==> src/rtl/mux8_rr_arbiter.sv <==
// mux8_rr_arbiter -- round-robin arbiter in front of an 8:1 single-bit mux.
//
// The arbiter picks one of eight requesters and drives the mux select.
// It then streams the winner's data bit over a valid/ready port for up to
// BURST_LEN accepted beats. After that it returns to IDLE for one cycle and
// rotates priority to the channel after the one just served.
//
// Ports:
//   clk        in   rising-edge clock
//   rst_n      in   asynchronous reset, active low
//   req[7:0]   in   per-channel request lines
//   data_in    in   per-channel data bits (bit i -> mux input i, A..H)
//   out_ready  in   downstream accepts a beat this cycle
//   grant      out  registered one-hot (or zero) grant
//   sel        out  registered mux select
//   out_data   out  data_in[sel], combinational through mux_8x1
//   out_valid  out  (state==GRANT) & req[sel], combinational
//   burst_done out  one-cycle registered pulse when a grant ends

// Plain 8:1 single-bit multiplexer: this is the shared datapath.
module mux_8x1 (
  input  logic       A,
  input  logic       B,
  input  logic       C,
  input  logic       D,
  input  logic       E,
  input  logic       F,
  input  logic       G,
  input  logic       H,
  input  logic [2:0] S,
  output logic       Y
);
  always_comb begin
    Y = A;
    unique case (S)
      3'd0: Y = A;
      3'd1: Y = B;
      3'd2: Y = C;
      3'd3: Y = D;
      3'd4: Y = E;
      3'd5: Y = F;
      3'd6: Y = G;
      3'd7: Y = H;
      default: Y = A;
    endcase
  end
endmodule

module mux8_rr_arbiter #(
  parameter int BURST_LEN = 4
) (
  input  logic       clk,
  input  logic       rst_n,
  input  logic [7:0] req,
  input  logic [7:0] data_in,
  input  logic       out_ready,
  output logic [7:0] grant,
  output logic [2:0] sel,
  output logic       out_data,
  output logic       out_valid,
  output logic       burst_done
);

  localparam int NUM_CH = 8;
  localparam logic [4:0] LAST_BEAT = 5'(BURST_LEN - 1);

  typedef enum logic {IDLE = 1'b0, GRANT = 1'b1} state_e;

  state_e      state_q, state_d;
  logic [7:0]  grant_q, grant_d;
  logic [2:0]  sel_q,   sel_d;
  logic [2:0]  ptr_q,   ptr_d;
  logic [4:0]  cnt_q,   cnt_d;
  logic        done_q,  done_d;

  // Request vector rotated so that bit k is channel (ptr+k) mod 8. The
  // first set bit of rot_req is then the round-robin winner's offset from ptr.
  logic [NUM_CH-1:0] rot_req;
  for (genvar k = 0; k < NUM_CH; k++) begin : g_rot
    assign rot_req[k] = req[ptr_q + 3'(k)];
  end

  logic [2:0] win_ofs;
  logic [2:0] win;
  always_comb begin
    win_ofs = 3'd0;
    for (int k = NUM_CH - 1; k >= 0; k--) begin
      if (rot_req[k]) win_ofs = 3'(k);
    end
  end
  assign win = ptr_q + win_ofs;

  // Datapath: the mux is driven only by the registered select.
  mux_8x1 u_mux (
    .A (data_in[0]),
    .B (data_in[1]),
    .C (data_in[2]),
    .D (data_in[3]),
    .E (data_in[4]),
    .F (data_in[5]),
    .G (data_in[6]),
    .H (data_in[7]),
    .S (sel_q),
    .Y (out_data)
  );

  // out_valid deliberately ignores out_ready so downstream may close a
  // combinational loop through out_ready without creating one here.
  logic xfer;
  assign out_valid = (state_q == GRANT) & req[sel_q];
  assign xfer      = out_valid & out_ready;

  always_comb begin
    state_d = state_q;
    grant_d = grant_q;
    sel_d   = sel_q;
    ptr_d   = ptr_q;
    cnt_d   = cnt_q;
    done_d  = 1'b0;
    unique case (state_q)
      IDLE: begin
        // Arbitration uses req as seen in this IDLE cycle only.
        if (req != 8'h00) begin
          state_d = GRANT;
          grant_d = 8'h01 << win;
          sel_d   = win;
          cnt_d   = 5'd0;
        end
      end
      GRANT: begin
        // Withdrawal and last accepted beat both end the grant; a withdrawn
        // requester has out_valid low, so no beat is lost in that case.
        if (!req[sel_q] || (xfer && cnt_q == LAST_BEAT)) begin
          state_d = IDLE;
          grant_d = 8'h00;
          ptr_d   = sel_q + 3'd1;
          done_d  = 1'b1;
        end else if (xfer) begin
          cnt_d = cnt_q + 5'd1;
        end
      end
      default: state_d = IDLE;
    endcase
  end

  always_ff @(posedge clk or negedge rst_n) begin
    if (!rst_n) begin
      state_q <= IDLE;
      grant_q <= 8'h00;
      sel_q   <= 3'd0;
      ptr_q   <= 3'd0;
      cnt_q   <= 5'd0;
      done_q  <= 1'b0;
    end else begin
      state_q <= state_d;
      grant_q <= grant_d;
      sel_q   <= sel_d;
      ptr_q   <= ptr_d;
      cnt_q   <= cnt_d;
      done_q  <= done_d;
    end
  end

  assign grant      = grant_q;
  assign sel        = sel_q;
  assign burst_done = done_q;

  // Structural invariants of the grant/count state.
  a_grant_onehot : assert property (@(posedge clk) disable iff (!rst_n)
    $onehot0(grant_q));
  a_cnt_bound : assert property (@(posedge clk) disable iff (!rst_n)
    cnt_q <= LAST_BEAT);
  a_grant_state : assert property (@(posedge clk) disable iff (!rst_n)
    (state_q == GRANT) == (grant_q != 8'h00));

endmodule

==> config.mk <==
export PLATFORM = asap7
export DESIGN_NAME = mux8_rr_arbiter
export DESIGN_NICKNAME = d
export VERILOG_FILES = /design/src/rtl/mux8_rr_arbiter.sv
export SDC_FILE = /design/constraint.sdc
export NUM_CORES = 1
export LEC_CHECK = 0
export BUFFER_PORTS_ARGS = -buffer_cell BUFx2_ASAP7_75t_R
export CORE_MARGIN = 1.5
export CORE_UTILIZATION = 57
export CORNER = BC
export CTS_CLUSTER_DIAMETER = 5
export DETAILED_ROUTE_END_ITERATION = 10
export PLACE_DENSITY = 0.91
export SYNTH_ARGS = -nofsm -noshare
export SYNTH_HDL_FRONTEND = slang
export SYNTH_SLANG_ARGS = --single-unit
==> constraint.sdc <==
# times in ps, capacitances in fF
create_clock -name clk -period 340 [get_ports clk]
set_input_delay 68 -clock clk [delete_from_list [all_inputs] [get_ports clk]]
set_output_delay 68 -clock clk [all_outputs]
set_load 0.5 [all_outputs]
Word-level counts from Yosys, hierarchy flattened
Cells that the tools add are included.
Storage, ports and cells
  register bits after elaboration: 21
  latch bits: 0
  RAM bits: 0
  memory bits (read-only): 0
  input port bits: 19
  output and inout bits: 14
  word-level logic and storage cells: 89
  memories: 0
Cells by class
  $add $sub $neg: 10
  multiply operators: 0
  div/mod/pow operators: 0
  $lt $le $gt $ge: 9
  equal/unequal tests: 12
  shifts and indexed selects: 1
  muxes and demuxes: 39
  bitwise gates (word level): 3
  reductions and logical operators: 9
Operators by type and width (count)
  $lt 3x4->1 const B: 9
  $bmux 1 s3: 9
  $mux 3: 8
  $mux 8: 2
  $pmux 8 s2: 1
  $mux 5: 3
  $mux 1: 13
  $add 3x3->3 const B: 4
  $eq 3x3->1 const B: 4
  $pmux 5 s2: 1
  $pmux 1 s8: 1
  $reduce_bool 8->1: 1
  $shl 1x3->8 const A: 1
  $add 3x1->3 const B: 2
  $add 3x2->3 const B: 2
  $eq 3x2->1 const B: 2
  $reduce_and 2->1: 3
  $add 5x1->5 const B: 1
  $eq 5x2->1 const B: 1
  $ne 2x1->1 const B: 2
  $ne 2x2->1 const B: 2
  $add 3x3->3: 1
  $eq 3x1->1 const B: 1
  $logic_not 3->1: 1
  other kinds (7): 8

Longest topological paths before layout
Gate-level depths: netlist of run 1.
  depth after elaboration: 15
  depth in mapped cells: 13
  gate-level depth less buffers: 12

Hierarchy
From an unflattened synthesis of run 1, not the netlist that was laid out.
Unflattened totals
  cells, all modules: 215
  area, all modules: 28.023 um^2
By module, submodules not included
  mux8_rr_arbiter: times used 1, cells an instance 197, area each 26.477 um^2, sequential area each 7.961 um^2
  mux_8x1: times used 1, cells an instance 18, area each 1.545 um^2, sequential area each 0.000 um^2

Worst setup path after synthesis of run 1
No wires, ideal clock.
  path type: flip-flop to flip-flop
  start: reg ptr_q[1]
  end: reg grant_q[1] (netlist: grant[1])
  library setup time: 14.9 ps
  arrival: 302.5 ps
  data required time: 325.1 ps
  setup slack: 22.6 ps
  stages on the path, launching flop included: 14
  buffers on the path: 2
  clock period less this slack: 317.4 ps
  path through: DFFASRHQNx1 > BUFx12f > BUFx12f > OA211x2 > OR3x1 > AND2x2 > AO21x1 > AOI211x1 > NOR2x1 > FAx1 > XNOR2x2 > XNOR2x2 > AND2x2 > AO32x2
On the way
  longest elaborated chain between the ends: 15
  elaborated cells between the ends (all ways): 35
  classes of those cells: 8 x add/sub; 1 x shift; 26 x mux
Ends and longest elaborated chain
  start: declaration: RTL line 72  | logic [2:0] ptr_q, ptr_d;
  start signal: assignment: RTL line 158  | ptr_q <= ptr_d;
  $add 3x3->3: RTL line 80  | assign rot_req[k] = req[ptr_q + 3'(k)];
  $bmux 1 s3: RTL line 80
  $mux 1 (not written as such): RTL line 80
  $mux 3 (8 in series): RTL line 88  | if (rot_req[k]) win_ofs = 3'(k);
  $add 3x3->3 *: RTL line 91  | assign win = ptr_q + win_ofs;
  $shl 1x3->8 *: RTL line 125  | grant_d = 8'h01 << win;
  $mux 8 *: RTL line 123  | if (req != 8'h00) begin
  $pmux 8 s2 *: RTL line 120  | unique case (state_q)
  end signal: assignment: RTL line 156  | grant_q <= grant_d;
  end: declaration: RTL line 70  | logic [7:0] grant_q, grant_d;
Mark *: on every way between the ends. The rest lies on a longest branch, timed or not. The select of a mux whose other input is x is not followed.
A chain may end at the register's enable or synchronous reset.

Worst setup path after layout of run 1
  start: reg ptr_q[1]
  end: reg grant_q[5] (netlist: grant[5])
Same word-level chain as after synthesis.

==> impl_metrics.csv, run 1 <==
group,metric,value,unit
critical_path,r2r_start,"ptr_q[1]$_DFFE_PN0P_",
critical_path,path_cells,"BUFx3, NAND2x1, OA211x2, OR3x1, AND4x1, OA21x2, OA222x2, FAx1, XNOR2x2, XNOR2x2, NOR2x1, AO32x2",
critical_path,max_stage_delay,58,ps
critical_path,path_max_fanout,7,
logic_synthesis,synth_top_area_share,29.8,%
clocking,hold_buffers,0,
layout,final_core_util,71.2,%
global_route,grt_pass1_vias,1929,
timing,period_needed,333,ps
critical_path,startpoint,"ptr_q[1]$_DFFE_PN0P_",
route,vias,2114,
logic_synthesis,synthDistinctLibCells,35,
place,dp_slack,6.47,ps
route,wl,535,um
logic_synthesis,synth_area_leaders,"DFFASRHQNx1 (30%), OA211x2 (9.2%), OA21x2 (6.1%)",
clocking,cts_max_level,1,
critical_path,startpoint_type,"register",
global_route,grt_remaining_overflow,0,
logic_synthesis,ys.warnings.count,1,
critical_path,crit_top_cell,"XNOR2x2",
critical_path,worst-r2r-cell-count,12,
clocking,clkLatencyLatePin,35,ps
logic_synthesis,synth_top_area_cell,"DFFASRHQNx1",
place,portBuffers,32,
timing,final.period_utilization,97.9,%
route,firstDrtPassIters,2,
clocking,postCtsSetupBuffers,0,
global_route,grtUsageTotal,6.65,%
layout,diodes,0,
route,dr_wl_m4,71,um
die,die_h,9.84,um
hold_path,hold_class,"in2async",
clocking,cts_buffer_depth,2,
layout,syn2layout_area_growth,17.7,%
clocking,tritoncts,"built",
clocking,cts_num_sinks,21,
route,wire_per_inst,1.72,um
timing,setup_tns,0,ps
clocking,cts_resized,0,
global_route,grt_max_degree,28,
critical_path,path_class,"reg2reg",
layout,final_cell_count_no_fill,311,
power,p_leak,17.4,nW
timing,rsz0062_at_grt,"true",
route,wl_m2,176,um
critical_path,critPathRequiredTime,363,ps
die,die_area,96.8,um2
critical_path,cp.buffers_inverters,1,
die,io_pins,33,
timing,setup_violations,0,
layout,nFillCells,257,
route,wl_m3,268,um
route,final_antenna_net_count,0,
logic_synthesis,async_flop_share,100,%
run,drv_cap,0,
layout,finalNetCount,284,
logic_synthesis,synth_area,26.7,um2
timing,setup_ws,7.20,ps
die,rows,24,
critical_path,slowest_stage,"DFFASRHQNx1",
die,die_width,9.84,um
route,via_per_inst,6.80,
die,initial_core_util,60.5,%
layout,drive_gt1_share,43.3,%
global_route,grt_pass1_wl,855,um
timing,fmax,3.00,GHz
logic_synthesis,ys_seq_area_share,29.8,%
power,total_power,0.00104,W
logic_synthesis,synth-seq-cells,21,
critical_path,crit_cells,12,
timing,hold_viol,0,
logic_synthesis,synth.avg_cell_area,0.130,um2
clocking,numCtsBuffers,3,
timing,drv_slew,0,
timing,clock_skew,3.08,ps
power,powerDensity,33100,nW/um2
place,hpwl,435,um
power,vdd_ir_drop_max,0.00692,V
status,status,"complete, no violations",
critical_path,path_delay_family,"compound AO/OA/AOI/OAI gates",
place,dp_cells,305,
logic_synthesis,synthFlopType,"DFFASRHQNx1",
critical_path,arrival,356,ps
critical_path,crit_path_end_kind,"register",
die,fp.coreArea,44.1,um2
place,gp_congestion,0.515,
clocking,cts.clk_slew.worst_paths,25,ps
clocking,cts-root-buf,"BUFx2",
route,drtIter0Drc,53,
route,drc,0,
timing,worst_pin_slew,102,ps
timing,slew_headroom,68.2,%
logic_synthesis,synth_cells,206,
cells in the mapped netlist, types with 2 or more instances:
| library cell | count |
|---|---|
| DFFASRHQNx1 | 21 |
| AO21x1 | 10 |
| AND4x1 | 3 |
| OA211x2 | 21 |
| XOR2x2 | 2 |
| OAI21x1 | 4 |
| OR3x1 | 11 |
| XNOR2x1 | 4 |
| AND2x2 | 7 |
| OR4x1 | 2 |
| AO32x2 | 4 |
| BUFx2 | 2 |
| AND3x1 | 7 |
| OAI22x1 | 2 |
| AO32x1 | 4 |
| OR2x2 | 7 |
| NAND2x1 | 18 |
| OA21x2 | 16 |
| INVx1 | 26 |
| NOR2x1 | 9 |
| BUFx6f | 4 |
| XNOR2x2 | 8 |
| BUFx12f | 2 |
report_power, final:
| group | internal [W] | switching, W |
|---|---|---|
| Combinational | 0.000432 | 0.000380 |
| Sequential | 0.000123 | 0.0000432 |
| Clock | 0.0000319 | 0.0000288 |
logic make-up (layout without fill, tap and decap cells):
kind of cell | Yosys count | count (layout) | share of synthesized area (%)
buffers and inverters | 36 | 73 | 9.45
other | 1 | 21 | 0.164
and+or+nand+nor | 67 | 67 | 22.7
DFF | 21 | 21 | 29.8
adders and majority gates | 1 | 1 | 0.765
xor gates and xnor gates | 15 | 15 | 9.29
AOI/OAI and AO/OA | 65 | 65 | 27.8
layout by cell type, fill, tap and decap left out, types with 3 or more instances in the layout:
master	instances
AO32x2	4
XNOR2x1	4
TIEHIx1	21
NAND2x1	18
OR2x2	7
XNOR2x2	8
AO21x1	10
AO32x1	4
DFFASRHQNx1	21
AND2x2	7
INVx1	26
OAI21x1	4
OR3x1	11
OA211x2	21
AND4x1	3
NOR2x1	9
BUFx2	35
BUFx3	7
AND3x1	7
OA21x2	16
final timing paths:
check | slack [ps] | endpoint
worst min-delay path | 37 | cnt_q[0]$_DFFE_PN0P_
worst max-delay path | 7 | grant[5]$_DFFE_PN0P_
max in group asynchronous | 287 | grant[0]$_DFFE_PN0P_
worst max register to register | 7 | grant[5]$_DFFE_PN0P_
min in group clk | 47 | grant[0]$_DFFE_PN0P_
worst min register to register | 47 | grant[0]$_DFFE_PN0P_
state kept, by name, indices dropped and copies added, names as in the netlist:
signal and count:
grant 8, state_q 1, ptr_q 3, burst_done 1
cnt_q 5, sel 3
worst register-to-register path, delay by kind of cell, from the launching register on:
kind                     cells  stage delay, ps
AO/OA/AOI/OAI                4              97
XOR/XNOR                     2              52
adder cells (fa/ha/maj)      1              19
buffers and inverters        1              26
flip-flops                   1              58
AND/OR/NAND/NOR              4              69
per-layer routing:
layer / vias to the layer above / GRT usage [%] / share of wire (%)
M3: 160 / 13.8 / 50
M4: 20 / 2.89 / 13
M1: 807 / - / -
M6: 0 / 0 / 0
M5: 0 / 1.71 / 3.4
M7: - / 0 / 0
M2: 1127 / 13.8 / 33
area by class of cell:
class	instances	area (um2)	area share [%]
multi-input combinational	148	16.2	51.5
sequential	21	7.96	25.4
timing repair buffer	41	3.24	10.3
tap	48	1.40	4.46
inverter	28	1.27	4.04
tie	21	0.919	2.93
clock buffer	4	0.452	1.44
metrics by stage:
stage	area, um2	hold slack (ps)
floorplan	27.6	45.4
global placement	30.8	46.4
detailed placement	30.8	46.7
CTS	31.2	38.1
global route	31.4	37.0
finish	31.4	36.9
No activity file was read; power rests on OpenSTA's default activity.
==> run 2, diff against run 1 <==
- CORE_ASPECT_RATIO: not set -> 0.7
- CTS_BUF_LIST: not set -> BUFx16f_ASAP7_75t_R
==> run 2 against run 1 <==
Against the previous run:
- sequential share of layout area about the same
- first-iteration DRC count fell by 60%
- cell area increased by 0.14%
- critical path depth unchanged
- register-to-register slack better by 3 ps
- wire length down 0.56%
- highest routed layer unchanged
- die area grew 0.68%
- via count increased by 2.0%
==> impl_metrics.csv, run 2 (synthesized netlist as in run 1, its figures left out) <==
group,metric,value,unit
clocking,tritoncts,"built",
route,wl_m2,203,um
route,vias,2157,
layout,diodes,0,
die,die_width,11.2,um
route,firstDrtPassIters,2,
global_route,grt_remaining_overflow,0,
route,drc,0,
global_route,grt_pass1_wl,858,um
clocking,cts_buffer_depth,2,
layout,finalNetCount,280,
critical_path,r2r_start,"ptr_q[1]$_DFFE_PN0P_",
critical_path,critPathRequiredTime,355,ps
timing,final.period_utilization,97.1,%
place,place_area,30.4,um2
timing,fmax,3.03,GHz
die,rows,20,
clocking,hold_buffers,0,
run,drv_cap,0,
global_route,grt_most_used_layer,"M2",
route,final_antenna_net_count,0,
layout,finalInstanceArea,31.4,um2
route,drtIter0Drc,21,
layout,final_common_cell,"BUFx2",
clocking,cts_resized,0,
power,vdd_ir_drop_max,0.00985,V
status,status,"complete, no violations",
clocking,cts_max_level,1,
critical_path,path_class,"reg2reg",
place,dp_slack,7.81,ps
global_route,grt_max_degree,31,
critical_path,crit_path_end_kind,"register",
clocking,clkLatencyLatePin,28,ps
layout,syn2layout_area_growth,17.8,%
clocking,cts.clk_slew.worst_paths,8,ps
timing,drv_slew,0,
timing,period_needed,330,ps
timing,setup_ws,9.75,ps
die,die_h,8.72,um
layout,final_cell_mix,"BUFx2 (32), INVx1 (26), OA211x2 (21), DFFASRHQNx1 (21), TIEHIx1 (21)",
global_route,m4_usage,2.60,%
clocking,postCtsSetupBuffers,0,
place,hpwl,435,um
global_route,grt_pass1_vias,1820,
layout,nFillCells,247,
timing,clock_skew,1.40,ps
power,powerDensity,34300,nW/um2
place,portBuffers,32,
layout,drive_gt1_share,42.5,%
clocking,cts_num_sinks,21,
clocking,numCtsBuffers,3,
critical_path,path_max_fanout,30,
critical_path,startpoint,"ptr_q[1]$_DFFE_PN0P_",
route,via_per_inst,7.21,
critical_path,startpoint_type,"register",
place,gp_congestion,0.540,
timing,setup_tns,0,ps
global_route,grtUsageTotal,6.59,%
route,wl_m3,236,um
layout,largest_register_ffs,8,
clocking,cts-root-buf,"BUFx16f",
die,fp.coreArea,44.0,um2
global_route,use_m2,16.6,%
power,p_leak,17.9,nW
die,die_area,97.5,um2
global_route,m3_usage,11.8,%
hold_path,worstHoldStart,"grant[2]$_DFFE_PN0P_",
timing,worst_pin_slew,74.5,ps
timing,slew_headroom,76.7,%
timing,rsz0062_at_grt,"false",
route,wl,532,um
timing,hold_viol,0,
route,dr_wl_m4,79,um
hold_path,hold_class,"reg2reg",
die,initial_core_util,60.6,%
critical_path,arrival,345,ps
die,io_pins,33,
route,wire_per_inst,1.78,um
timing,setup_violations,0,
-- run 2: final timing paths --
| path | end | cells after the start | slack [ps] |
|---|---|---|---|
| max in group asynchronous | grant[7]$_DFFE_PN0P_ | 1 | 277 |
| worst max-delay path | grant[7]$_DFFE_PN0P_ | 12 | 10 |
| worst max register to register | grant[7]$_DFFE_PN0P_ | 12 | 10 |
| min in group asynchronous | cnt_q[0]$_DFFE_PN0P_ | 1 | 48 |
| worst min register to register | grant[2]$_DFFE_PN0P_ | 2 | 47 |
| worst min-delay path | grant[2]$_DFFE_PN0P_ | 2 | 47 |
-- run 2: layer usage --
layer,up-vias,part of all wire (%)
M7,-,0
M6,0,0
M5,0,2.3
M4,13,15
M3,182,44
M2,1162,38
M1,800,-
-- run 2: cell type report --
class,count,area [um2],area share (%)
inverters,28,1.27,4.04
clock inverters,1,0.0583,0.186
well taps,40,1.17,3.71
tie cells,21,0.919,2.92
clock buffers,3,0.962,3.06
repair buffers,37,2.95,9.37
multi-input cells,148,16.2,51.4
flip-flops and latches,21,7.96,25.3
-- run 2: worst max-delay path, stage by stage, from the launching register on --
cell	delay, ps
DFFASRHQNx1	41
BUFx6f	22
NAND2x1	18
OA211x2	24
OR3x1	16
AND4x1	27
OA21x2	17
OA222x2	34
FAx1	19
XNOR2x2	24
XNOR2x2	26
NOR2x1	15
AO32x2	23
-- run 2: power breakdown --
part / leakage [nW] / switching [W] / total (W) / internal, W
Combinational: 14.6 / 0.000386 / 0.000801 / 0.000415
Clock: 1.01 / 0.0000366 / 0.000118 / 0.0000815
Sequential: 2.28 / 0.0000346 / 0.000159 / 0.000124
-- run 2: through the flow --
step	utilization [%]	hold WS, ps	power [W]	cells
final	71.4	47.3	0.00108	299
after global routing	71.4	48.8	0.00111	299
after CTS	71.4	47.4	0.00108	299
after detailed placement	69.1	47.2	0.000956	295
after global placement	69.1	47.0	0.000946	295
after floorplan	-	45.4	0.000883	226
==> run 3, diff against run 2 <==
- CORE_UTILIZATION: 57 -> 60
- PLACE_DENSITY: 0.91 -> 0.95
- clock period: 340 -> 405 ps (I/O delays scaled with it)
==> run 3 against run 2 <==
Against the previous run:
- worst setup slack better by 49 ps
- cell count fell by 1.0%
- sequential share of layout area is 0.36 points higher
- critical path depth decreased by 1
- clock skew rose by 0.75 ps
- global-route usage about the same
- clock power shrank 16%
- cell area decreased by 1.4%
- first-iteration DRC count rose to 2.9 times the previous value
- die area fell by 3.5%
- non-clock buffer count decreased by 3
- register-to-register slack better by 49 ps
- largest cell class unchanged
==> impl_metrics.csv, run 3 (synthesized netlist as in run 1, its figures left out) <==
group,metric,value,unit
timing,slew_headroom,69.5,%
layout,final_common_cell,"BUFx2",
clocking,cts.clk_slew.worst_paths,8,ps
clocking,cts-root-buf,"BUFx16f",
timing,setup_violations,0,
route,via_per_inst,7.13,
critical_path,reg2reg_setup_slack,59,ps
power,vdd_ir_drop_max,0.00836,V
layout,syn2layout_area_growth,16.2,%
die,die_width,11.0,um
clocking,cts_buffer_depth,2,
route,wire_per_inst,1.76,um
critical_path,crit_path_end_kind,"register",
die,rows,20,
status,status,"complete, no violations",
place,hpwl,426,um
clocking,cts_num_sinks,21,
global_route,grt_pass1_wl,836,um
layout,nFillCells,231,
clocking,clkLatencyLatePin,29,ps
layout,final_cell_count_no_fill,296,
clocking,numCtsBuffers,3,
timing,drv_slew,0,
timing,fmax,2.89,GHz
place,dp_cells,292,
die,io_pins,33,
route,drc,0,
run,drv_cap,0,
power,powerDensity,28500,nW/um2
route,firstDrtPassIters,4,
layout,final_cell_mix,"BUFx2 (32), INVx1 (26), OA211x2 (21), DFFASRHQNx1 (21), TIEHIx1 (21)",
power,p_leak,17.5,nW
global_route,grt_remaining_overflow,0,
place,gp_congestion,0.512,
die,die_area,94.1,um2
timing,worst_pin_slew,97.5,ps
route,vias,2110,
route,drtIter0Drc,61,
global_route,grt_pass1_vias,1832,
place,portBuffers,32,
route,wl,522,um
critical_path,path_class,"reg2reg",
hold_path,hold_class,"reg2reg",
critical_path,path_max_fanout,30,
critical_path,critPathRequiredTime,419,ps
timing,final.period_utilization,85.4,%
critical_path,arrival,360,ps
layout,largest_register_ffs,8,
global_route,grtUsageTotal,6.59,%
clocking,hold_buffers,0,
layout,diodes,0,
critical_path,startpoint_type,"register",
route,final_antenna_net_count,0,
die,initial_core_util,62.2,%
clocking,cts_resized,0,
timing,rsz0062_at_grt,"false",
timing,setup_tns,0,ps
timing,hold_viol,0,
clocking,postCtsSetupBuffers,0,
timing,clock_skew,2.15,ps
die,fp.coreArea,42.9,um2
global_route,grt_max_degree,31,
clocking,tritoncts,"built",
layout,multi_input_area,16.2,um2
die,die_h,8.58,um
layout,drive_gt1_share,41.8,%
layout,regArea,7.96,um2
clocking,cts_max_level,1,
timing,period_needed,346,ps
layout,finalNetCount,277,
[run 3: worst max-delay path: stages (launching register included)]
cell and delay, ps:
DFFASRHQNx1 38, BUFx3 32, NAND2x1 21, OA211x2 24, OA21x2 21, OR2x2 18
AND4x1 21, AOI211x1 24, NOR2x1 17, FAx1 65, INVx1 20, AO32x1 22
[run 3: final timing paths]
path,from,endpoint,cells past startpoint
hold / removal,grant[2]$_DFFE_PN0P_,grant[2]$_DFFE_PN0P_,2
setup / recovery,ptr_q[1]$_DFFE_PN0P_,grant[6]$_DFFE_PN0P_,11
max in group asynchronous,rst_n,sel[1]$_DFFE_PN0P_,1
setup reg to reg,ptr_q[1]$_DFFE_PN0P_,grant[6]$_DFFE_PN0P_,11
min in group asynchronous,rst_n,cnt_q[1]$_DFFE_PN0P_,1
hold reg to reg,grant[2]$_DFFE_PN0P_,grant[2]$_DFFE_PN0P_,2
[run 3: cell type report]
type	count	share of cell area, %
well taps	40	3.76
multi-input cells	148	52.1
tie cells	21	2.96
flip-flops and latches	21	25.7
inverters	28	4.09
clock buffers	3	3.10
clock inverters	1	0.188
repair buffers	34	8.09
[run 3: stage by stage]
stage	hold slack (ps)	cell area, um2	power, W	setup slack [ps]	util, %
finish	47.2	31.0	0.000883	59.2	72.3
global route	48.5	31.0	0.000911	53.2	72.3
CTS	47.0	31.0	0.000880	65.8	72.3
detailed placement	46.6	30.0	0.000780	50.1	69.9
global placement	46.9	30.0	0.000772	55.2	69.9
floorplan	45.4	27.6	0.000741	82.6	-
[run 3: per-layer routing]
| layer | vias up | track usage [%] | routed length (um) |
|---|---|---|---|
| M1 | 795 | - | - |
| M5 | 0 | 1.48 | 12 |
| M7 | - | 0 | 0 |
| M3 | 169 | 11.7 | 233 |
| M2 | 1131 | 15.7 | 180 |
| M6 | 0 | 0 | 0 |
| M4 | 15 | 3.42 | 95 |
[run 3: where the power goes]
part | internal [W] | leakage [nW] | switching, W | total, W
Sequential | 0.000104 | 2.28 | 0.0000372 | 0.000141
Combinational | 0.000332 | 14.2 | 0.000310 | 0.000643
Clock | 0.0000684 | 1.01 | 0.0000304 | 0.0000988
